--- config.mk ---
export PLATFORM = asap7
export DESIGN_NAME = seg_scan_counter_flat
export DESIGN_NICKNAME = d
export VERILOG_FILES = /design/src/rtl/seg_scan_counter_if.sv /design/src/rtl/seg_scan_counter.sv /design/src/flat_wrapper.sv
export SDC_FILE = /design/constraint.sdc
export NUM_CORES = 1
export LEC_CHECK = 0
export ABC_AREA = 1
export BUFFER_PORTS_ARGS = -buffer_cell BUFx3_ASAP7_75t_R
export CAP_MARGIN = 20
export CORE_MARGIN = 2.5
export CORE_UTILIZATION = 55
export CORNER = TC
export DETAILED_ROUTE_END_ITERATION = 8
export GPL_ROUTABILITY_DRIVEN = 1
export HOLD_SLACK_MARGIN = 2.0
export MAX_ROUTING_LAYER = M5
export PLACE_DENSITY_LB_ADDON = 0.12
export SYNTH_ARGS = -nofsm -noshare
export SYNTH_HDL_FRONTEND = slang
export SYNTH_SLANG_ARGS = --single-unit
--- constraint.sdc ---
# times in ps, capacitances in fF
create_clock -name clk -period 380 [get_ports clk]
set_clock_uncertainty 15 [all_clocks]
set_input_delay 38 -clock clk [delete_from_list [all_inputs] [get_ports clk]]
set_output_delay 38 -clock clk [all_outputs]
set_load 1 [all_outputs]
--- src/rtl/seg_scan_counter_if.sv ---
// Control and display bundle for seg_scan_counter.
// The master side drives count control and observes the display;
// the slave side is the counter/driver itself.
interface seg_scan_counter_if #(
  parameter int DIGITS = 6
);
  logic                  en;
  logic                  up_dn;
  logic                  clr;
  logic [4*DIGITS-1:0]   count_bcd;
  logic                  wrap;
  logic [DIGITS-1:0]     seg_sel;
  logic [7:0]            seg_ment;

  modport master (
    output en, up_dn, clr,
    input  count_bcd, wrap, seg_sel, seg_ment
  );

  modport slave (
    input  en, up_dn, clr,
    output count_bcd, wrap, seg_sel, seg_ment
  );
endinterface

--- src/rtl/seg_scan_counter.sv ---
// Multi-digit BCD up/down counter with a time-multiplexed, active-low
// seven-segment driver for a common-anode display. A prescaler turns clk
// into a count tick; a free-running scan engine walks a one-cold digit
// select across the digits and registers the matching segment code.
module seg_scan_counter #(
  parameter int DIGITS   = 6,
  parameter int TICK_CYC = 50_000_000,
  parameter int SCAN_CYC = 50_000,
  parameter int BLANK_LZ = 0
) (
  input  logic              clk,
  input  logic              rst,
  seg_scan_counter_if.slave bus
);

  localparam int PW = (TICK_CYC > 1) ? $clog2(TICK_CYC) : 1;
  localparam int SW = (SCAN_CYC > 1) ? $clog2(SCAN_CYC) : 1;
  localparam int IW = (DIGITS > 1) ? $clog2(DIGITS) : 1;
  localparam int CW = 4 * DIGITS;

  localparam logic [PW-1:0]     PRESC_LAST = PW'(TICK_CYC - 1);
  localparam logic [SW-1:0]     SLOT_LAST  = SW'(SCAN_CYC - 1);
  localparam logic [IW-1:0]     IDX_LAST   = IW'(DIGITS - 1);
  localparam logic [DIGITS-1:0] SEL_RST    = ~DIGITS'(1);

  // Active-low segment code; bit 7 is the decimal point, kept dark.
  function automatic logic [7:0] seg_decode(input logic [3:0] d);
    logic [7:0] s;
    case (d)
      4'd0:    s = 8'hc0;
      4'd1:    s = 8'hf9;
      4'd2:    s = 8'ha4;
      4'd3:    s = 8'hb0;
      4'd4:    s = 8'h99;
      4'd5:    s = 8'h92;
      4'd6:    s = 8'h82;
      4'd7:    s = 8'hf8;
      4'd8:    s = 8'h80;
      4'd9:    s = 8'h90;
      default: s = 8'hff;
    endcase
    return s;
  endfunction

  logic [PW-1:0]     presc;
  logic              tick;
  logic [CW-1:0]     cnt_p0;
  logic [CW-1:0]     cnt_nxt;
  logic              wrap_p0;
  logic              carry;
  logic              carry_out;
  logic [3:0]        dig;
  logic [SW-1:0]     slot;
  logic [IW-1:0]     idx;
  logic [3:0]        cur_dig;
  logic              cur_blank;
  logic              hi_zero;
  logic [7:0]        ment_nxt;
  logic [DIGITS-1:0] sel_nxt;
  logic [DIGITS-1:0] sel_p1;
  logic [7:0]        ment_p1;

  // Prescaler: counts while enabled, holds while disabled, cleared by clr.
  always_ff @(posedge clk or posedge rst) begin
    if (rst)
      presc <= '0;
    else if (bus.clr)
      presc <= '0;
    else if (bus.en)
      presc <= (presc == PRESC_LAST) ? '0 : presc + PW'(1);
  end

  // en is part of the tick so a disable on the terminal cycle drops that tick.
  assign tick = bus.en && (presc == PRESC_LAST);

  // Ripple carry/borrow across the BCD digits; carry out of the top digit is a wrap.
  always_comb begin
    cnt_nxt   = cnt_p0;
    carry     = 1'b1;
    dig       = 4'd0;
    for (int k = 0; k < DIGITS; k++) begin
      dig = cnt_p0[4*k +: 4];
      if (carry) begin
        if (bus.up_dn) begin
          if (dig >= 4'd9) begin
            cnt_nxt[4*k +: 4] = 4'd0;
          end else begin
            cnt_nxt[4*k +: 4] = dig + 4'd1;
            carry             = 1'b0;
          end
        end else begin
          if (dig == 4'd0) begin
            cnt_nxt[4*k +: 4] = 4'd9;
          end else begin
            cnt_nxt[4*k +: 4] = dig - 4'd1;
            carry             = 1'b0;
          end
        end
      end
    end
    carry_out = carry;
  end

  // Count stage: clr beats tick; wrap is a single-cycle pulse.
  always_ff @(posedge clk or posedge rst) begin
    if (rst) begin
      cnt_p0  <= '0;
      wrap_p0 <= 1'b0;
    end else if (bus.clr) begin
      cnt_p0  <= '0;
      wrap_p0 <= 1'b0;
    end else if (tick) begin
      cnt_p0  <= cnt_nxt;
      wrap_p0 <= carry_out;
    end else begin
      wrap_p0 <= 1'b0;
    end
  end

  // Scan engine: free-running slot timer advancing the digit index.
  always_ff @(posedge clk or posedge rst) begin
    if (rst) begin
      slot <= '0;
      idx  <= '0;
    end else if (slot == SLOT_LAST) begin
      slot <= '0;
      idx  <= (idx == IDX_LAST) ? '0 : idx + IW'(1);
    end else begin
      slot <= slot + SW'(1);
    end
  end

  // Pick the scanned digit, apply leading-zero blanking and build the select.
  always_comb begin
    cur_dig   = 4'd0;
    cur_blank = 1'b0;
    hi_zero   = 1'b1;
    sel_nxt   = '1;
    for (int k = DIGITS - 1; k >= 0; k--) begin
      hi_zero = hi_zero && (cnt_p0[4*k +: 4] == 4'd0);
      if (idx == IW'(k)) begin
        cur_dig    = cnt_p0[4*k +: 4];
        cur_blank  = (BLANK_LZ != 0) && (k > 0) && hi_zero;
        sel_nxt[k] = 1'b0;
      end
    end
    ment_nxt = cur_blank ? 8'hff : seg_decode(cur_dig);
  end

  // Display stage: select and segments share one register edge so they never disagree.
  always_ff @(posedge clk or posedge rst) begin
    if (rst) begin
      sel_p1  <= SEL_RST;
      ment_p1 <= 8'hc0;
    end else begin
      sel_p1  <= sel_nxt;
      ment_p1 <= ment_nxt;
    end
  end

  assign bus.count_bcd = cnt_p0;
  assign bus.wrap      = wrap_p0;
  assign bus.seg_sel   = sel_p1;
  assign bus.seg_ment  = ment_p1;

endmodule

--- src/flat_wrapper.sv ---
// flat-port wrapper written by rule: the top's interface ports become plain ports
module seg_scan_counter_flat 
#(
  parameter int DIGITS   = 6,
  parameter int TICK_CYC = 50_000_000,
  parameter int SCAN_CYC = 50_000,
  parameter int BLANK_LZ = 0
)
  (clk, rst, bus_en, bus_up_dn, bus_clr, bus_count_bcd, bus_wrap, bus_seg_sel, bus_seg_ment);
  seg_scan_counter_if #(.DIGITS(DIGITS)) bus_i ();
  input  logic clk;
  input  logic rst;
  input wire logic [$bits(bus_i.en)-1:0] bus_en;
  input wire logic [$bits(bus_i.up_dn)-1:0] bus_up_dn;
  input wire logic [$bits(bus_i.clr)-1:0] bus_clr;
  output wire logic [$bits(bus_i.count_bcd)-1:0] bus_count_bcd;
  output wire logic [$bits(bus_i.wrap)-1:0] bus_wrap;
  output wire logic [$bits(bus_i.seg_sel)-1:0] bus_seg_sel;
  output wire logic [$bits(bus_i.seg_ment)-1:0] bus_seg_ment;
  assign bus_i.en = bus_en;
  assign bus_i.up_dn = bus_up_dn;
  assign bus_i.clr = bus_clr;
  assign bus_count_bcd = bus_i.count_bcd;
  assign bus_wrap = bus_i.wrap;
  assign bus_seg_sel = bus_i.seg_sel;
  assign bus_seg_ment = bus_i.seg_ment;
  seg_scan_counter #(.DIGITS(DIGITS), .TICK_CYC(TICK_CYC), .SCAN_CYC(SCAN_CYC), .BLANK_LZ(BLANK_LZ)) u_core (.clk(clk), .rst(rst), .bus(bus_i));
endmodule
--- asap7_excerpts/config.mk ---
# Some lines of asap7/config.mk
# A value set with ?= is a default, which the design's own settings replace.
export DONT_USE_CELLS          = *x1p*_ASAP7* *xp*_ASAP7*
export DONT_USE_CELLS          += SDF* ICG*
export PLACE_DENSITY ?= 0.60
export MIN_ROUTING_LAYER       ?= M2
export MIN_CLK_ROUTING_LAYER   ?= M4
export MAX_ROUTING_LAYER       ?= M7
--- asap7_excerpts/tech.lef ---
# Some lines of asap7/lef/asap7_tech_1x_201209.lef
LAYER M1
  TYPE ROUTING ;
  DIRECTION VERTICAL ;
  PITCH 0.036 ;
  WIDTH 0.018 ;
END M1
LAYER M2
  TYPE ROUTING ;
  DIRECTION HORIZONTAL ;
  WIDTH 0.018 ;
  PITCH 0.045 0.036 ;
END M2
LAYER M3
  TYPE ROUTING ;
  DIRECTION VERTICAL ;
  PITCH 0.036 ;
  WIDTH 0.018 ;
END M3
LAYER M4
  TYPE ROUTING ;
  DIRECTION HORIZONTAL ;
  PITCH 0.048 ;
  WIDTH 0.024 ;
END M4
LAYER M5
  TYPE ROUTING ;
  DIRECTION VERTICAL ;
  PITCH 0.048 ;
  WIDTH 0.024 ;
END M5
LAYER M6
  TYPE ROUTING ;
  DIRECTION HORIZONTAL ;
  PITCH 0.064 ;
  WIDTH 0.032 ;
END M6
LAYER M7
  TYPE ROUTING ;
  DIRECTION VERTICAL ;
  PITCH 0.064 ;
  WIDTH 0.032 ;
  TYPE ROUTING ;
  DIRECTION VERTICAL ;
END M7
# Some lines of asap7/lef/asap7sc7p5t_28_R_1x_220121a.lef
SITE asap7sc7p5t
  CLASS CORE ;
  SIZE 0.054 BY 0.270 ;
END asap7sc7p5t
--- asap7_excerpts/setRC.tcl ---
# Some lines of asap7/setRC.tcl
# kohm/um and fF/um, for estimates until the routed wires are extracted.
set_layer_rc -layer M2 -resistance 4.62311E-02 -capacitance 1.84542E-01
set_layer_rc -layer M3 -resistance 3.63251E-02 -capacitance 1.53955E-01
set_layer_rc -layer M4 -resistance 2.03083E-02 -capacitance 1.89434E-01
set_layer_rc -layer M5 -resistance 1.93005E-02 -capacitance 1.71593E-01
set_layer_rc -layer M6 -resistance 1.18619E-02 -capacitance 1.76146E-01
set_layer_rc -layer M7 -resistance 1.25311E-02 -capacitance 1.47030E-01
set_wire_rc -signal -resistance 3.23151E-02 -capacitance 1.73323E-01
set_wire_rc -clock -resistance 5.13971E-02 -capacitance 1.44549E-01
--- asap7_excerpts/cells.lib ---
/* Parts of the Liberty data used for synthesis and timing (excerpt, values as in the source).
   Cells: for some kinds of gate, the type with the most instances after synthesis of the first run.
   Some cells of the worst setup path after layout of the first run are included. Delay tables are
   given for some arcs of that path. All files have the units and conditions of the first.
   Everything else is left out. */
/* asap7/lib/NLDM/asap7sc7p5t_AO_RVT_TT_nldm_211120.lib.gz */
library (asap7sc7p5t_AO_RVT_TT_nldm_211120) {
  delay_model : table_lookup;
  capacitive_load_unit (1,ff);
  leakage_power_unit : "1pW";
  time_unit : "1ps";
  voltage_unit : "1V";
  input_threshold_pct_fall : 50;
  input_threshold_pct_rise : 50;
  nom_temperature : 25;
  nom_voltage : 0.7;
  output_threshold_pct_fall : 50;
  output_threshold_pct_rise : 50;
  slew_lower_threshold_pct_fall : 10;
  slew_lower_threshold_pct_rise : 10;
  slew_upper_threshold_pct_fall : 90;
  slew_upper_threshold_pct_rise : 90;
  operating_conditions (PVT_0P7V_25C) {
    process : 1;
    temperature : 25;
    voltage : 0.7;
  }
  lu_table_template (delay_template_7x7_x1) {
    variable_1 : input_net_transition;
    variable_2 : total_output_net_capacitance;
  }
  cell (AO21x1_ASAP7_75t_R) {
    area : 0.08748;
    leakage_power () {
      value : 121.333;
    }
    pin (Y) {
      direction : output;
      function : "(A1 * A2) + (B)";
    }
    pin (A1) {
      direction : input;
      capacitance : 0.556025;
      rise_capacitance : 0.556025;
      fall_capacitance : 0.547479;
    }
    pin (A2) {
      direction : input;
      capacitance : 0.57002;
      rise_capacitance : 0.57002;
      fall_capacitance : 0.56961;
    }
    pin (B) {
      direction : input;
      capacitance : 0.570737;
      rise_capacitance : 0.56451;
      fall_capacitance : 0.570737;
    }
  }
  cell (AOI21x1_ASAP7_75t_R) {
    area : 0.11664;
    pin (Y) {
      direction : output;
      function : "(!A1 * !B) + (!A2 * !B)";
      timing () {
        related_pin : "A1";
        timing_sense : negative_unate;
        timing_type : combinational;
        cell_fall (delay_template_7x7_x1) {
          index_1 ("5, 10, 20, 40, 80, 160, 320");
          index_2 ("0.36, 0.72, 1.44, 2.88, 5.76, 11.52, 23.04");
          values ( \
            "6.9247, 8.00895, 10.1289, 14.2799, 22.5099, 38.838, 71.5147", \
            "8.50124, 9.59464, 11.6793, 15.8575, 24.0835, 40.409, 73.1227", \
            "10.8871, 12.3065, 14.8763, 19.2206, 27.3657, 43.7184, 76.4218", \
            "13.9507, 15.9235, 19.3821, 25.0564, 34.2292, 50.5157, 82.9706", \
            "17.9599, 20.5863, 25.2465, 32.6864, 45.0458, 64.0724, 96.4819", \
            "23.1879, 26.6457, 32.806, 42.8356, 59.5936, 84.6131, 123.871", \
            "29.6373, 34.2868, 42.3219, 55.9951, 78.002, 112.476, 164.129" \
          );
        }
      }
    }
    pin (A1) {
      direction : input;
      capacitance : 1.11252;
      rise_capacitance : 1.09883;
      fall_capacitance : 1.11252;
    }
    pin (A2) {
      direction : input;
      capacitance : 0.963289;
      rise_capacitance : 0.963289;
      fall_capacitance : 0.962465;
    }
    pin (B) {
      direction : input;
      capacitance : 1.13437;
      rise_capacitance : 1.13437;
      fall_capacitance : 1.1324;
    }
  }
}
/* asap7/lib/NLDM/asap7sc7p5t_INVBUF_RVT_TT_nldm_220122.lib.gz */
library (asap7sc7p5t_INVBUF_RVT_TT_nldm_211120) {
  cell (INVx1_ASAP7_75t_R) {
    area : 0.04374;
    leakage_power () {
      value : 51.1588;
    }
    pin (Y) {
      direction : output;
      function : "!A";
    }
    pin (A) {
      direction : input;
      capacitance : 0.619928;
      rise_capacitance : 0.619928;
      fall_capacitance : 0.619647;
    }
  }
}
/* asap7/lib/NLDM/asap7sc7p5t_OA_RVT_TT_nldm_211120.lib.gz */
library (asap7sc7p5t_OA_RVT_TT_nldm_211120) {
  lu_table_template (delay_template_7x7_x1) {
    variable_1 : input_net_transition;
    variable_2 : total_output_net_capacitance;
  }
  cell (OAI21x1_ASAP7_75t_R) {
    area : 0.11664;
    pin (Y) {
      direction : output;
      function : "(!A1 * !A2) + (!B)";
      timing () {
        related_pin : "A2";
        timing_sense : negative_unate;
        timing_type : combinational;
        cell_rise (delay_template_7x7_x1) {
          index_1 ("5, 10, 20, 40, 80, 160, 320");
          index_2 ("0.72, 1.44, 2.88, 5.76, 11.52, 23.04, 46.08");
          values ( \
            "10.3322, 13.1683, 18.7966, 29.9517, 52.2451, 96.7766, 185.788", \
            "11.6909, 14.5349, 20.1832, 31.3675, 53.6559, 98.1501, 187.188", \
            "14.1583, 17.2087, 22.8561, 34.0502, 56.3046, 100.952, 189.98", \
            "17.7709, 21.4119, 27.9083, 39.3948, 61.8334, 106.403, 195.057", \
            "22.9054, 27.3503, 35.5232, 49.1045, 72.5953, 117.166, 206.036", \
            "29.9966, 36.0839, 46.4939, 63.1631, 91.4179, 138.746, 228.205", \
            "40.5997, 48.6266, 61.9226, 83.4973, 119.041, 175.968, 270.975" \
          );
        }
      }
    }
    pin (A1) {
      direction : input;
      capacitance : 1.1124;
      rise_capacitance : 1.1124;
      fall_capacitance : 1.09705;
    }
    pin (A2) {
      direction : input;
      capacitance : 0.952497;
      rise_capacitance : 0.952497;
      fall_capacitance : 0.952422;
    }
    pin (B) {
      direction : input;
      capacitance : 1.25069;
      rise_capacitance : 1.24855;
      fall_capacitance : 1.25069;
    }
  }
}
/* asap7/lib/NLDM/asap7sc7p5t_SEQ_RVT_TT_nldm_220123.lib */
library (asap7sc7p5t_SEQ_RVT_TT_nldm_220123) {
  cell (DFFASRHQNx1_ASAP7_75t_R) {
    area : 0.37908;
    leakage_power () {
      value : 288.555;
    }
    pin (QN) {
      direction : output;
      function : "IQN";
    }
    pin (CLK) {
      direction : input;
      capacitance : 0.462899;
      rise_capacitance : 0.462899;
      fall_capacitance : 0.461096;
    }
    pin (D) {
      direction : input;
      capacitance : 0.561679;
      rise_capacitance : 0.561679;
      fall_capacitance : 0.558755;
    }
    pin (RESETN) {
      direction : input;
      capacitance : 0.73979;
      rise_capacitance : 0.73979;
      fall_capacitance : 0.737324;
    }
    pin (SETN) {
      direction : input;
      capacitance : 1.07945;
      rise_capacitance : 1.07724;
      fall_capacitance : 1.07945;
    }
    ff (IQN,IQNN) {
      clear : "!SETN";
      clocked_on : "CLK";
      next_state : "!D";
      preset : "!RESETN";
    }
  }
}
/* asap7/lib/NLDM/asap7sc7p5t_SIMPLE_RVT_TT_nldm_211120.lib.gz */
library (asap7sc7p5t_SIMPLE_RVT_TT_nldm_211120) {
  lu_table_template (delay_template_7x7_x1) {
    variable_1 : input_net_transition;
    variable_2 : total_output_net_capacitance;
  }
  cell (NAND2x1_ASAP7_75t_R) {
    area : 0.08748;
    leakage_power () {
      value : 91.2355;
    }
    pin (Y) {
      direction : output;
      function : "(!A) + (!B)";
    }
    pin (A) {
      direction : input;
      capacitance : 0.990183;
      rise_capacitance : 0.990183;
      fall_capacitance : 0.953971;
    }
    pin (B) {
      direction : input;
      capacitance : 0.990331;
      rise_capacitance : 0.988843;
      fall_capacitance : 0.990331;
    }
  }
  cell (NOR2x1_ASAP7_75t_R) {
    area : 0.08748;
    leakage_power () {
      value : 82.0628;
    }
    pin (Y) {
      direction : output;
      function : "(!A * !B)";
    }
    pin (A) {
      direction : input;
      capacitance : 1.00136;
      rise_capacitance : 0.963743;
      fall_capacitance : 1.00136;
    }
    pin (B) {
      direction : input;
      capacitance : 1.01718;
      rise_capacitance : 1.01718;
      fall_capacitance : 1.01471;
    }
  }
  cell (NOR2x2_ASAP7_75t_R) {
    area : 0.1458;
    pin (Y) {
      direction : output;
      function : "(!A * !B)";
      timing () {
        related_pin : "B";
        timing_sense : negative_unate;
        timing_type : combinational;
        cell_fall (delay_template_7x7_x1) {
          index_1 ("5, 10, 20, 40, 80, 160, 320");
          index_2 ("1.44, 2.88, 5.76, 11.52, 23.04, 46.08, 92.16");
          values ( \
            "7.57852, 10.0167, 14.8267, 24.2517, 43.0262, 80.4816, 155.398", \
            "9.17407, 11.6296, 16.5004, 25.9813, 44.7766, 82.1907, 157.094", \
            "11.8038, 14.945, 20.0166, 29.4381, 48.2054, 85.619, 160.568", \
            "15.4181, 19.7415, 26.3428, 36.6075, 55.2911, 92.6431, 167.442", \
            "20.3562, 26.1443, 35.2838, 48.8873, 69.9344, 107.437, 181.927", \
            "27.1927, 35.0518, 47.4939, 66.1956, 94.2054, 136.107, 210.979", \
            "36.7279, 47.3142, 63.9741, 89.743, 127.333, 184.934, 269.099" \
          );
        }
      }
    }
    pin (A) {
      direction : input;
      capacitance : 1.93079;
      rise_capacitance : 1.86264;
      fall_capacitance : 1.93079;
    }
    pin (B) {
      direction : input;
      capacitance : 2.05083;
      rise_capacitance : 2.05083;
      fall_capacitance : 2.04352;
    }
  }
}
* After elaboration in Yosys (flattened, before gate mapping)
Memory sizes are Yosys's and may differ from the RTL's. A register that Yosys moved wholly into a read port is not among the register bits.
Index checks and enable logic that the tools add are counted.
** Word-level totals
- Register bits :: 84
- Bits in read-only memories :: 112
- Input port bits :: 5
- Output and inout bits :: 39
- Word-level logic and storage cells :: 128
- Memories kept :: 1
** Memories
- (name not given) :: depth 16, bits a word 7, rd ports 1, clocked after memory_dff 1, write ports 0, line seg_scan_counter.sv:29 : case (d)
** Operators by class
- $add $sub $neg :: 15
- $lt $le $gt $ge :: 6
- Equal/unequal tests :: 7
- Multiplexer cells :: 67
- Reduce and logical (&&, ||, !) cells :: 20
** Operators with widths (count)
- $mux W4 :: 29
- $mux W26 :: 3
- $mux W24 :: 2
- $mux W1 :: 31
- $add A26 B1 Y26 const B :: 1
- $eq A26 B26 Y1 const B :: 1
- $add A4 B1 Y4 const B :: 6
- $ge A4 B4 Y1 const B :: 6
- $logic_not A4 Y1 :: 6
- $sub A4 B1 Y4 const B :: 6
- $add A16 B1 Y16 const B :: 1
- $eq A16 B16 Y1 const B :: 1
- $mux W16 :: 1
- $reduce_bool A2 Y1 :: 7
- $reduce_and A2 Y1 :: 5
- $eq A3 B2 Y1 const B :: 2
- $eq A3 B3 Y1 const B :: 2
- $add A3 B1 Y3 const B :: 1
- $eq A3 B1 Y1 const B :: 1
- $logic_not A3 Y1 :: 1
- $mux W3 :: 1
- $logic_and A1 B1 Y1 :: 1

* Depth between registers and ports, before layout
Gate-level depths: netlist of the first run.
- Depth in word-level cells :: 10
- Mapped depth :: 11
- Depth with buffers taken out :: 11

* Worst setup path before layout of the first run
No wires, ideal clock.
- Path kind :: reg-to-reg
- Start point :: register u_core.idx[2]
- End point :: register u_core.ment_p1[6], in the netlist u_core.bus.seg_ment[6]
- Setup time :: 28.0 ps
- Arrival :: 286.9 ps
- Data required time :: 337.0 ps
- Path slack :: 50.2 ps
- Cell stages (with the launch flop) :: 9
- Buffers on the path :: 0
- Clock period less this slack :: 329.8 ps
- Cells stage by stage :: DFFASRHQNx1 NAND2x2 NOR2x1 AND2x2 OR3x1 NOR2x2 NAND2x2 OR2x2 NAND3x1
** Between the ends
- Word-level cells in the longest chain between the ends :: 7
- Elaborated cells on any way between the ends :: 12
- Those cells by class :: 5 x eq/ne; 6 x mux; 1 x reduce/logical
** Ends and longest elaborated chain
- start: declaration :: line seg_scan_counter.sv:54 : logic [IW-1:0] idx;
- start signal: assignment :: line seg_scan_counter.sv:127 : idx <= (idx == IDX_LAST) ? '0 : idx + IW'(1);
- $eq A3 B3 Y1 :: line seg_scan_counter.sv:141 : if (idx == IW'(k)) begin
- $mux W4 (5 in a row) :: line seg_scan_counter.sv:141
- $mux W4 * :: line seg_scan_counter.sv:141
- end: declaration :: line seg_scan_counter.sv:61 : logic [7:0] ment_p1;
Every way passes the cells marked *; elsewhere a longest branch is shown, timed or not.
A chain may end at the register's enable or synchronous reset.

* Worst setup path after layout of the first run
- Start point :: register u_core.idx[0]
- End point :: register u_core.ment_p1[3], in the netlist u_core.bus.seg_ment[3]
Same word-level chain as after synthesis.

* The excerpt's cells in the synthesized netlist of the first run
** Instances and area
- INVx1 :: count 93, total area 4.068 µm²
- DFFASRHQNx1 :: count 83, total area 31.464 µm²
- NOR2x1 :: count 67, total area 5.861 µm²
- NAND2x1 :: count 57, total area 4.986 µm²
- AO21x1 :: count 50, total area 4.374 µm²
- OAI21x1 :: count 26, total area 3.033 µm²
- AOI21x1 :: count 16, total area 1.866 µm²
- NOR2x2 :: count 15, total area 2.187 µm²
- types not in the excerpt (37) :: count 225, total area 25.136 µm²
- total :: count 632, total area 82.975 µm²

* Worst setup path after layout of the first run, arc by arc
Loads are pin plus wire capacitance. Wire resistance can move a delay away from a plain table lookup.
** Start of the path
- Path kind :: reg-to-reg
- Clock arrival at the launching flip-flop :: 65.2 ps
** Arcs
- DFFASRHQNx1 :: timing arc CLK -> QN, transitions rise -> fall, input wire delay 0.0 ps, slew at the input 25.8 ps, fanout 7, load 8.30 fF, cell delay 96.5 ps, arrival at the output 161.6 ps
- NAND2x2 :: timing arc A -> Y, transitions fall -> rise, input wire delay 0.8 ps, slew at the input 76.1 ps, fanout 2, load 4.30 fF, cell delay 38.1 ps, arrival at the output 200.5 ps
- NOR2x2 :: timing arc B -> Y, transitions rise -> fall, input wire delay 0.1 ps, slew at the input 41.0 ps, fanout 4, load 4.64 fF, cell delay 23.7 ps, arrival at the output 224.3 ps
- AND2x2 :: timing arc B -> Y, transitions fall -> fall, input wire delay 0.3 ps, slew at the input 27.1 ps, fanout 1, load 0.78 fF, cell delay 25.2 ps, arrival at the output 249.9 ps
- OR3x1 :: timing arc C -> Y, transitions fall -> fall, input wire delay 0.1 ps, slew at the input 8.6 ps, fanout 1, load 2.47 fF, cell delay 36.4 ps, arrival at the output 286.4 ps
- NOR2x2 :: timing arc A -> Y, transitions fall -> rise, input wire delay 0.5 ps, slew at the input 24.4 ps, fanout 5, load 5.95 fF, cell delay 23.6 ps, arrival at the output 310.5 ps
- AOI21x1 :: timing arc A1 -> Y, transitions rise -> fall, input wire delay 0.3 ps, slew at the input 32.7 ps, fanout 3, load 2.63 fF, cell delay 21.9 ps, arrival at the output 332.7 ps
- AND2x2 :: timing arc B -> Y, transitions fall -> fall, input wire delay 0.1 ps, slew at the input 26.2 ps, fanout 2, load 2.13 fF, cell delay 27.8 ps, arrival at the output 360.7 ps
- OAI21x1 :: timing arc A2 -> Y, transitions fall -> rise, input wire delay 0.2 ps, slew at the input 12.7 ps, fanout 1, load 0.66 fF, cell delay 12.1 ps, arrival at the output 373.0 ps
** End of the path
- Arrival :: 373.0 ps
- Data required time :: 412.9 ps
- Path slack :: 39.8 ps

==> results.json, run 1 <==
{
  "r2r_cells": 8,
  "start_kind": "flop",
  "synth_flop_cell": "DFFASRHQNx1",
  "cts_tree": "done",
  "worst_path_max_delay_cell": "DFFASRHQNx1",
  "crit_required_ps": 413,
  "stdcell_count": 861,
  "cts_root_buf": "BUFx4",
  "worst_ep_arrival_time_ps": 373,
  "cellLeakagePower_nw": 69.18,
  "max_freq_mhz": 2940,
  "rows": 44,
  "io_pins": 44,
  "dr_wl_m3_um": 834,
  "antenna_left": 0,
  "period_needed_ps": 340.2,
  "grt_usage_pct": 8.493,
  "clk_pin_slew_ps": 26,
  "syn_to_final_growth_pct": 13.72,
  "report.final.slew_viol_count": 0,
  "grt.overflow.total": 0,
  "swShare_pct": 39.13,
  "die_height_um": 17.28,
  "powerDensity_nw_per_um2": 5652,
  "worstMarginPinSlew_ps": 142.5,
  "critPathMaxFanout": 7,
  "critical_path.max_stage_delay_ps": 96,
  "ir_worst_vdd_mv": 1.980,
  "die_w_um": 17.28,
  "gp_congestion": 0.6493,
  "synth.cell_area_um2": 82.98,
  "post-dp-hpwl_mm": 1.253,
  "clkPwrFrac_pct": 29.1,
  "pwr-share-comb_pct": 32.8,
  "tns_ps": 0,
  "first_pass_iters": 3,
  "dieArea_um2": 298.7,
  "yosysWarningCount": 2,
  "start_util_pct": 57.23,
  "yosysSeqAreaShare_pct": 37.92,
  "dp_cells": 840,
  "final_common_cell": "INVx1",
  "finalHoldViolCount": 0,
  "grt_max_degree": 42,
  "regToRegEndpoint": "u_core.bus.seg_ment[3]",
  "numCtsBuffers": 9,
  "crit_type": "reg -> reg",
  "path_cells": "NAND2x2, NOR2x2, AND2x2, OR3x1, NOR2x2, AOI21x1, AND2x2, OAI21x1",
  "regToRegSetupSlack_ps": 40,
  "status": "finished, final reports clean",
  "antenna_cells": 0,
  "post_synth_num_cell_types": 45,
  "reg2reg_from": "u_core.idx[0]",
  "switchingPower_mw": 0.2087,
  "clock_latency_ps": 66,
  "cts_buffer_depth": 2,
  "grt_pass1_vias": 5316,
  "nFillCells": 780,
  "hold_class": "in -> reg",
  "final_util_pct": 65.08,
  "setup_violations": 0,
  "internal_power_mw": 0.3245,
  "coreArea_um2": 145.0,
  "postCtsSetupBuffers": 0,
  "worstHoldPathCells": 4,
  "via_count": 5704,
  "drt_iter0_markers": 130,
  "synth_cells": 632,
  "mostFrequentLayoutCells": "92 x INVx1, 84 x TIEHIx1, 83 x DFFASRHQNx1",
  "timing.final.crit_share_pct": 89.51,
  "wl_per_cell_um": 1.819,
  "syn_avg_cell_area_um2": 0.1313,
  "cp-end-kind": "flop",
  "yosys_register_bits": 83,
  "wl_m4_um": 123,
  "grt_pass1_wl_mm": 2.584,
  "drive_gt1_share_pct": 26.78,
  "synthArstFlopShare_pct": 100.0,
  "slew_headroom_pct": 55.47,
  "portBuffers": 42,
  "htreeDepth": 3,
  "seqPwrFrac_pct": 38.1,
  "synth.largest_area_cell": "DFFASRHQNx1",
  "drc": 0,
  "min_from": "bus_clr",
  "rsz0062_at_grt": "no",
  "routed_wl_mm": 1.566,
  "synth_top_area_share_pct": 37.92,
  "cts_sinks": 83,
  "drv_cap": 0,
  "drt-m2-wl_um": 573,
  "hold_path_end": "u_core.bus.count_bcd[11]",
  "ys_top_cells_by_area": "DFFASRHQNx1 38%, NOR2x1 7.1%, NAND2x1 6.0%, AO21x1 5.3%, INVx1 4.9%",
  "layout.nets": 773,
  "post_drt_via_cell_ratio": 6.625
}
power by group through the flow:
| stage | logic [mW] | clock network, mW | registers [mW] |
|---|---|---|---|
| final | 0.175 | 0.155 | 0.203 |
| after floorplan | 0.136 | 0 | 0.207 |
| after CTS | 0.176 | 0.158 | 0.203 |
| after detailed placement | 0.175 | 0 | 0.209 |
| after global routing | 0.185 | 0.167 | 0.204 |
| after global placement | 0.173 | 0 | 0.209 |
worst max-delay path by stage:
stage	startpoint	endpoint	slack, ps	depth (start not counted)
3_5_place_dp	u_core.idx[0]	u_core.bus.seg_ment[6]	39	8
4_1_cts	u_core.idx[0]	u_core.bus.seg_ment[3]	41	8
6_report	u_core.idx[0]	u_core.bus.seg_ment[3]	40	8
2_1_floorplan	rst	u_core.bus.seg_ment[6]	1	1
5_1_grt	u_core.presc[21]	u_core.bus.count_bcd[17]	29	9
3_3_place_gp	u_core.idx[0]	u_core.bus.seg_ment[6]	47	8
cells by family (layout without fill, tap and decap cells):
logic type / Yosys count / after routing / share of synthesized area (%)
AND/OR/NAND/NOR: 269 / 269 / 33.18
buffers and inverters: 133 / 191 / 8.680
AO/OA/AOI/OAI: 132 / 132 / 17.43
flip-flops: 83 / 83 / 37.92
XOR/XNOR: 14 / 14 / 2.741
other: 1 / 84 / 0.05271
routing by layer:
layer / vias up / part of all wire, % / global-route usage [%]
M1: 2205 / - / -
M2: 3185 / 37 / 13.62
M3: 272 / 53 / 14.40
M4: 42 / 7.9 / 1.613
M5: 0 / 2.2 / 1.752
M6: 0 / 0 / -
M7: - / 0 / -
cell type report:
class                   count  area, µm²  share of cell area, %
multi-input cells         415      44.26                  46.91
flip-flops and latches     83      31.46                  33.34
inverters                 115      5.482                  5.810
repair buffers             60      5.293                  5.609
tie cells                  84      3.674                  3.894
well taps                  88      2.566                  2.719
clock buffers              11      1.166                  1.236
clock inverters             5     0.4520                 0.4790
state kept, by name, summed over array words and instances (netlist names):
signal / cells
u_core.bus.count_bcd: 24
u_core.bus.seg_ment: 7
u_core.bus.seg_sel: 6
u_core.bus.wrap: 1
u_core.idx: 3
u_core.presc: 26
u_core.slot: 16
per-stage QoR:
stage	instance area [µm²]	hold WS, ps	power (mW)	setup WS (ps)
finish	94.36	11.09	0.5333	39.85
global route	94.36	8.818	0.5563	29.12
CTS	94.36	8.175	0.5377	40.54
detailed placement	92.38	37.88	0.3840	39.14
global placement	92.38	37.26	0.3820	46.76
floorplan	86.61	35.94	0.3431	1.342
worst max-delay path, delay by kind of cell (launching register included):
kind / cells / cell delay (ps)
AO/OA/AOI/OAI: 2 / 34
AND/OR/NAND/NOR: 6 / 175
flip-flops: 1 / 96
synth_stat cells, types with 3 or more instances:
cell type	number
OR3x1	26
NAND2x1	57
AND2x2	30
OA22x2	3
AND3x1	25
AND2x4	3
NOR2x1	67
BUFx2	11
OA21x2	11
DFFASRHQNx1	83
OA211x2	5
INVx3	4
INVx2	16
OAI21x1	26
AOI21x1	16
AO21x2	4
NOR3x1	6
BUFx6f	5
NAND3x2	5
AOI211x1	4
AOI221x1	3
OR4x1	6
NAND3x1	4
INVx1	93
AO32x1	4
NOR2x2	15
AND4x1	4
XOR2x2	10
AO21x1	50
NAND2x2	14
repair_timing:
action / 4_1_cts / 5_1_grt
hold buffers: 5 / 0
endpoints found under the hold margin: 29 / 0
resized for setup: 0 / 0
Note: power is estimated with default switching activity, not from simulation.
==> run 2: changes to the inputs <==
--- a/config.mk
+++ b/config.mk
@@ -8,8 +8,10 @@
 export ABC_AREA = 1
 export BUFFER_PORTS_ARGS = -buffer_cell BUFx3_ASAP7_75t_R
 export CAP_MARGIN = 20
+export CELL_PAD_IN_SITES_DETAIL_PLACEMENT = 2
+export CELL_PAD_IN_SITES_GLOBAL_PLACEMENT = 2
 export CORE_MARGIN = 2.5
-export CORE_UTILIZATION = 55
+export CORE_UTILIZATION = 37
 export CORNER = TC
 export DETAILED_ROUTE_END_ITERATION = 8
 export GPL_ROUTABILITY_DRIVEN = 1
==> run 2 against run 1 <==
Final cell count increased by 2.6%. Worst hold slack worse by 3.1 ps. Routed wire length increased by 21%. Flip-flop and latch count did not move. First-iteration DRC count is 28% lower. Combinational power is essentially flat. Power shrank 0.93%. Critical path depth stayed put. Critical path type unchanged.
==> results.json, run 2 (synthesis gave the netlist of run 1 again) <==
{
  "status": "finished, final reports clean",
  "regToRegEndpoint": "u_core.bus.seg_ment[3]",
  "grt.overflow.total": 0,
  "cts_tree": "done",
  "finalHoldViolCount": 0,
  "post-dp-hpwl_mm": 1.497,
  "antenna_cells": 0,
  "htreeDepth": 3,
  "cts_root_buf": "BUFx4",
  "final_cell_area_um2": 94.87,
  "path_cells": "NAND2x2, NOR2x2, AND2x2, OR3x1, NOR2x2, AOI21x1, AND2x2, OAI21x1",
  "stdcell_count": 883,
  "start_kind": "flop",
  "rsz0062_at_grt": "no",
  "reg2reg_from": "u_core.idx[0]",
  "worst_path_max_delay_cell": "DFFASRHQNx1",
  "final_common_cell": "INVx1",
  "wl_per_cell_um": 2.140,
  "cts_resized": 0,
  "grt_pass1_vias": 5722,
  "worstMarginPinSlew_ps": 134.6,
  "worst_ep_arrival_time_ps": 375,
  "dieArea_um2": 399.0,
  "r2r_cells": 8,
  "regToRegSetupSlack_ps": 37,
  "start_util_pct": 38.18,
  "grt_usage_pct": 7.533,
  "layout.nets": 776,
  "clk_pin_slew_ps": 29,
  "largest_reg_flops": 26,
  "cp.depth": 8,
  "die_w_um": 19.98,
  "cp-startpoint": "u_core.idx[0]",
  "hold_class": "in -> reg",
  "nFillCells": 1425,
  "drive_gt1_share_pct": 26.97,
  "post_drt_via_cell_ratio": 6.353,
  "slew_headroom_pct": 57.94,
  "report.final.slew_viol_count": 0,
  "rows": 54,
  "crit_family": "simple AND/OR/NAND/NOR gates",
  "setup_violations": 0,
  "critPathMaxFanout": 7,
  "drv_cap": 0,
  "critical_path_buf_inv_count": 0,
  "regMostFlops": "u_core.presc",
  "pre_cts_ws_ps": 38.14,
  "period_needed_ps": 342.6,
  "antenna_left": 0,
  "powerDensity_nw_per_um2": 5569,
  "crit_required_ps": 413,
  "grt_pass1_wl_mm": 3.036,
  "critical_path.max_stage_delay_ps": 97,
  "cts_sinks": 83,
  "drc": 0,
  "grt_max_degree": 28,
  "max_freq_mhz": 2919,
  "mostFrequentLayoutCells": "92 x INVx1, 84 x TIEHIx1, 83 x DFFASRHQNx1",
  "setup_slack_ps": 37.37,
  "gp_congestion": 0.5944,
  "cp-end-kind": "flop",
  "final_util_pct": 43.66,
  "ir_worst_vdd_mv": 1.650,
  "drt_iter0_markers": 93,
  "via_count": 5610,
  "cts_buffer_depth": 2,
  "place_area_um2": 92.93,
  "numCtsBuffers": 9,
  "clock_latency_ps": 67,
  "coreArea_um2": 217.3,
  "cellLeakagePower_nw": 68.95,
  "routed_wl_mm": 1.890,
  "tns_ps": 0,
  "first_pass_iters": 4,
  "crit_type": "reg -> reg",
  "postCtsSetupBuffers": 0,
  "dp_cells": 861,
  "timing.final.crit_share_pct": 90.17,
  "io_pins": 44,
  "syn_to_final_growth_pct": 14.34,
  "portBuffers": 42,
  "hold_slack_ps": 7.992,
  "die_height_um": 19.98,
  "power_mw": 0.5283,
  "endpoint": "u_core.bus.seg_ment[3]"
}
## run 2: changes by cell type in the layout (fill, tap and decap cells not counted)
cell / change
BUFx3: +3
BUFx6f: -2
BUFx2: +1
BUFx8: -1
INVx3: +1
INVx4: +1
INVx5: -1
## run 2: area by class of cell
type	instances	area (µm²)	share of cell area, %
flip-flops and latches	83	31.46	33.16
tie cells	84	3.674	3.873
clock inverters	6	0.5103	0.5379
well taps	108	3.149	3.320
repair buffers	63	5.409	5.702
multi-input cells	415	44.26	46.66
inverters	115	5.482	5.778
clock buffers	9	0.9185	0.9682
## run 2: power by group
part	internal, mW	switching [mW]	total (mW)
Combinational	0.0754	0.101	0.177
Clock	0.0504	0.0978	0.148
Sequential	0.188	0.0152	0.203
## run 2: layer usage
metal / wire length (µm) / vias up / global-route usage, % / share of wire, %
M1: - / 2212 / - / -
M2: 800 / 3207 / 12.91 / 42
M3: 995 / 156 / 12.58 / 53
M4: 65 / 35 / 1.198 / 3.4
M5: 27 / 0 / 1.100 / 1.4
M6: 0 / 0 / - / 0
M7: 0 / - / - / 0
## run 2: worst min path at each step
stage                 endpoint           start  cells after the start  slack [ps]
4_1_cts        u_core.presc[9]         bus_clr                      4           7
3_5_place_dp    u_core.slot[0]  u_core.slot[0]                      0          38
2_1_floorplan   u_core.slot[0]  u_core.slot[0]                      0          36
6_report       u_core.presc[9]         bus_clr                      4           8
5_1_grt        u_core.presc[9]         bus_clr                      4           6
3_3_place_gp    u_core.slot[0]  u_core.slot[0]                      0          37
## run 2: worst min-delay path: stages
cell and delay [ps]:
BUFx2 13, BUFx3 20, BUFx2 23, AOI221x1 13
## run 2: timing repair
action / 4_1_cts / 5_1_grt
hold buffers: 7 / 0
hold endpoints to repair: 18 / 0
endpoints found under the setup margin: 0 / 0
==> run 3: changes to the inputs <==
--- a/config.mk
+++ b/config.mk
@@ -16,7 +16,6 @@
 export DETAILED_ROUTE_END_ITERATION = 8
 export GPL_ROUTABILITY_DRIVEN = 1
 export HOLD_SLACK_MARGIN = 2.0
-export MAX_ROUTING_LAYER = M5
 export PLACE_DENSITY_LB_ADDON = 0.12
 export SYNTH_ARGS = -nofsm -noshare
 export SYNTH_HDL_FRONTEND = slang
==> constraint.sdc (replaced) <==
# times in ps, capacitances in fF
create_clock -name clk -period 315 [get_ports clk]
set_clock_uncertainty 15 [all_clocks]
set_input_delay 31.5 -clock clk [delete_from_list [all_inputs] [get_ports clk]]
set_output_delay 31.5 -clock clk [all_outputs]
set_load 1 [all_outputs]
==> run 3 against run 2 <==
The run now ends with setup timing unresolved. Global-route usage down 1.4 points. Non-clock buffer count up 75. Final cell count up 8.8%. Clock-buffer cell count up 3. Critical path depth up 2. Largest cell class unchanged.
==> results.json, run 3 (synthesis gave the netlist of run 1 again) <==
{
  "wl_m4_um": 76,
  "crit_required_ps": 349,
  "post_drt_via_cell_ratio": 6.374,
  "syn_to_final_growth_pct": 24.27,
  "grt_usage_pct": 6.159,
  "first_pass_iters": 2,
  "dr_wl_m3_mm": 1.117,
  "routed_wl_mm": 2.037,
  "clock_latency_ps": 66,
  "rows": 54,
  "start_util_pct": 38.18,
  "slew_headroom_pct": 60.72,
  "antenna_left": 0,
  "drv_cap": 0,
  "wl_per_cell_um": 2.120,
  "cts_buffer_depth": 2,
  "mostFrequentLayoutCells": "124 x BUFx3, 91 x INVx1, 84 x TIEHIx1",
  "portBuffers": 42,
  "die_height_um": 19.98,
  "grt_max_degree": 62,
  "drt-m2-wl_um": 803,
  "setup_violations": 14,
  "die_w_um": 19.98,
  "coreArea_um2": 217.3,
  "cellLeakagePower_nw": 85.12,
  "status": "finished, violations left",
  "final_common_cell": "BUFx3",
  "clk_pin_slew_ps": 28,
  "grt_pass1_wl_mm": 3.238,
  "drc": 0,
  "period_needed_ps": 322.2,
  "max_freq_mhz": 3104,
  "io_pins": 44,
  "via_count": 6125,
  "antenna_cells": 0,
  "cts_root_buf": "BUFx4",
  "regMostFlops": "u_core.presc",
  "layout.nets": 853,
  "rsz0062_at_grt": "yes",
  "report.final.slew_viol_count": 0,
  "drt_iter0_markers": 105,
  "cts_sinks": 83,
  "htreeDepth": 3,
  "finalHoldViolCount": 0,
  "post-dp-hpwl_mm": 1.577,
  "nFillCells": 1494,
  "hold_class": "in -> reg",
  "gp_congestion": 0.5370,
  "critPathMaxFanout": 7,
  "worstMarginPinSlew_ps": 125.7,
  "dp_cells": 913,
  "violations": "setup timing",
  "final_util_pct": 47.45,
  "crit_type": "reg -> reg",
  "drive_gt1_share_pct": 34.35,
  "grt.overflow.total": 0,
  "numCtsBuffers": 9,
  "start_kind": "flop",
  "dieArea_um2": 399.0,
  "cts_tree": "done",
  "worst_ep_arrival_time_ps": 356,
  "largest_reg_flops": 26,
  "stdcell_count": 961,
  "cp-end-kind": "flop",
  "setup_slack_ps": -7.152,
  "timing.final.crit_share_pct": 102.3,
  "grt_pass1_vias": 6187,
  "pre_cts_ws_ps": -5.023,
  "powerDensity_nw_per_um2": 6697,
  "ir_worst_vdd_mv": 1.969
}
run 3: worst max-delay path: stages (launching register included):
cell and delay, ps:
DFFASRHQNx1 70, NOR2x1 23, NAND2x1 25, NOR2x1 22, NAND2x1 27, NOR2x2 32
INVx3 16, NOR2x2 14, NAND2x2 13, XOR2x1 22, AO22x2 23
run 3: final timing paths:
| check | start | end | slack [ps] | cells after the start |
|---|---|---|---|---|
| max | u_core.presc[8] | u_core.presc[17] | -7 | 10 |
| min | bus_clr | u_core.presc[4] | 5 | 4 |
| max reg2reg | u_core.presc[8] | u_core.presc[17] | -7 | 10 |
| min reg2reg | u_core.slot[0] | u_core.slot[0] | 38 | 0 |
| max in group asynchronous | rst | u_core.bus.wrap | 154 | 6 |
| min in group asynchronous | rst | u_core.idx[1] | 19 | 5 |
run 3: where the power goes:
part	leakage [nW]	switching (mW)	internal [mW]
logic	70.1	0.136	0.111
registers	12.9	0.0133	0.227
clock network	2.13	0.119	0.0836
total	85.1	0.269	0.421
run 3: layer usage:
| layer | GRT usage [%] | vias to the layer above | share of wire [%] |
|---|---|---|---|
| M1 | - | 2366 | - |
| M2 | 13.08 | 3554 | 39 |
| M3 | 13.86 | 169 | 55 |
| M4 | 1.035 | 36 | 3.7 |
| M5 | 1.503 | 0 | 1.9 |
| M6 | 0 | 0 | 0 |
| M7 | 0 | - | 0 |
run 3: cell type report:
class                      instances  area (µm²)  share of cell area, %
multi-input combinational        417       45.10                  43.74
sequential                        83       31.46                  30.51
timing repair buffer             138       12.48                  12.10
inverter                         115       5.497                  5.331
tie                               84       3.674                  3.563
tap                              108       3.149                  3.054
clock buffer                      12       1.341                  1.301
clock inverter                     4      0.4082                 0.3959
run 3: stage by stage:
step / TNS [ps] / power (mW) / hold WS, ps / instance area [µm²]
2_1_floorplan: -11.58 / 0.4137 / 35.94 / 86.68
5_1_grt: -437.8 / 0.7191 / 3.399 / 103.1
6_report: -35.16 / 0.6906 / 4.659 / 103.1
3_3_place_gp: 0 / 0.4826 / 37.42 / 97.95
3_5_place_dp: -19.84 / 0.4875 / 38.48 / 97.95
4_1_cts: -1.778 / 0.6949 / 2.302 / 101.2
run 3: repair_timing:
item,in CTS,in global routing
gates resized for setup,3,8
hold buffers,5,1
setup endpoints to repair,16,40
setup buffers,7,17
hold endpoints to repair,29,4
pin swaps,10,19
cloned,2,0
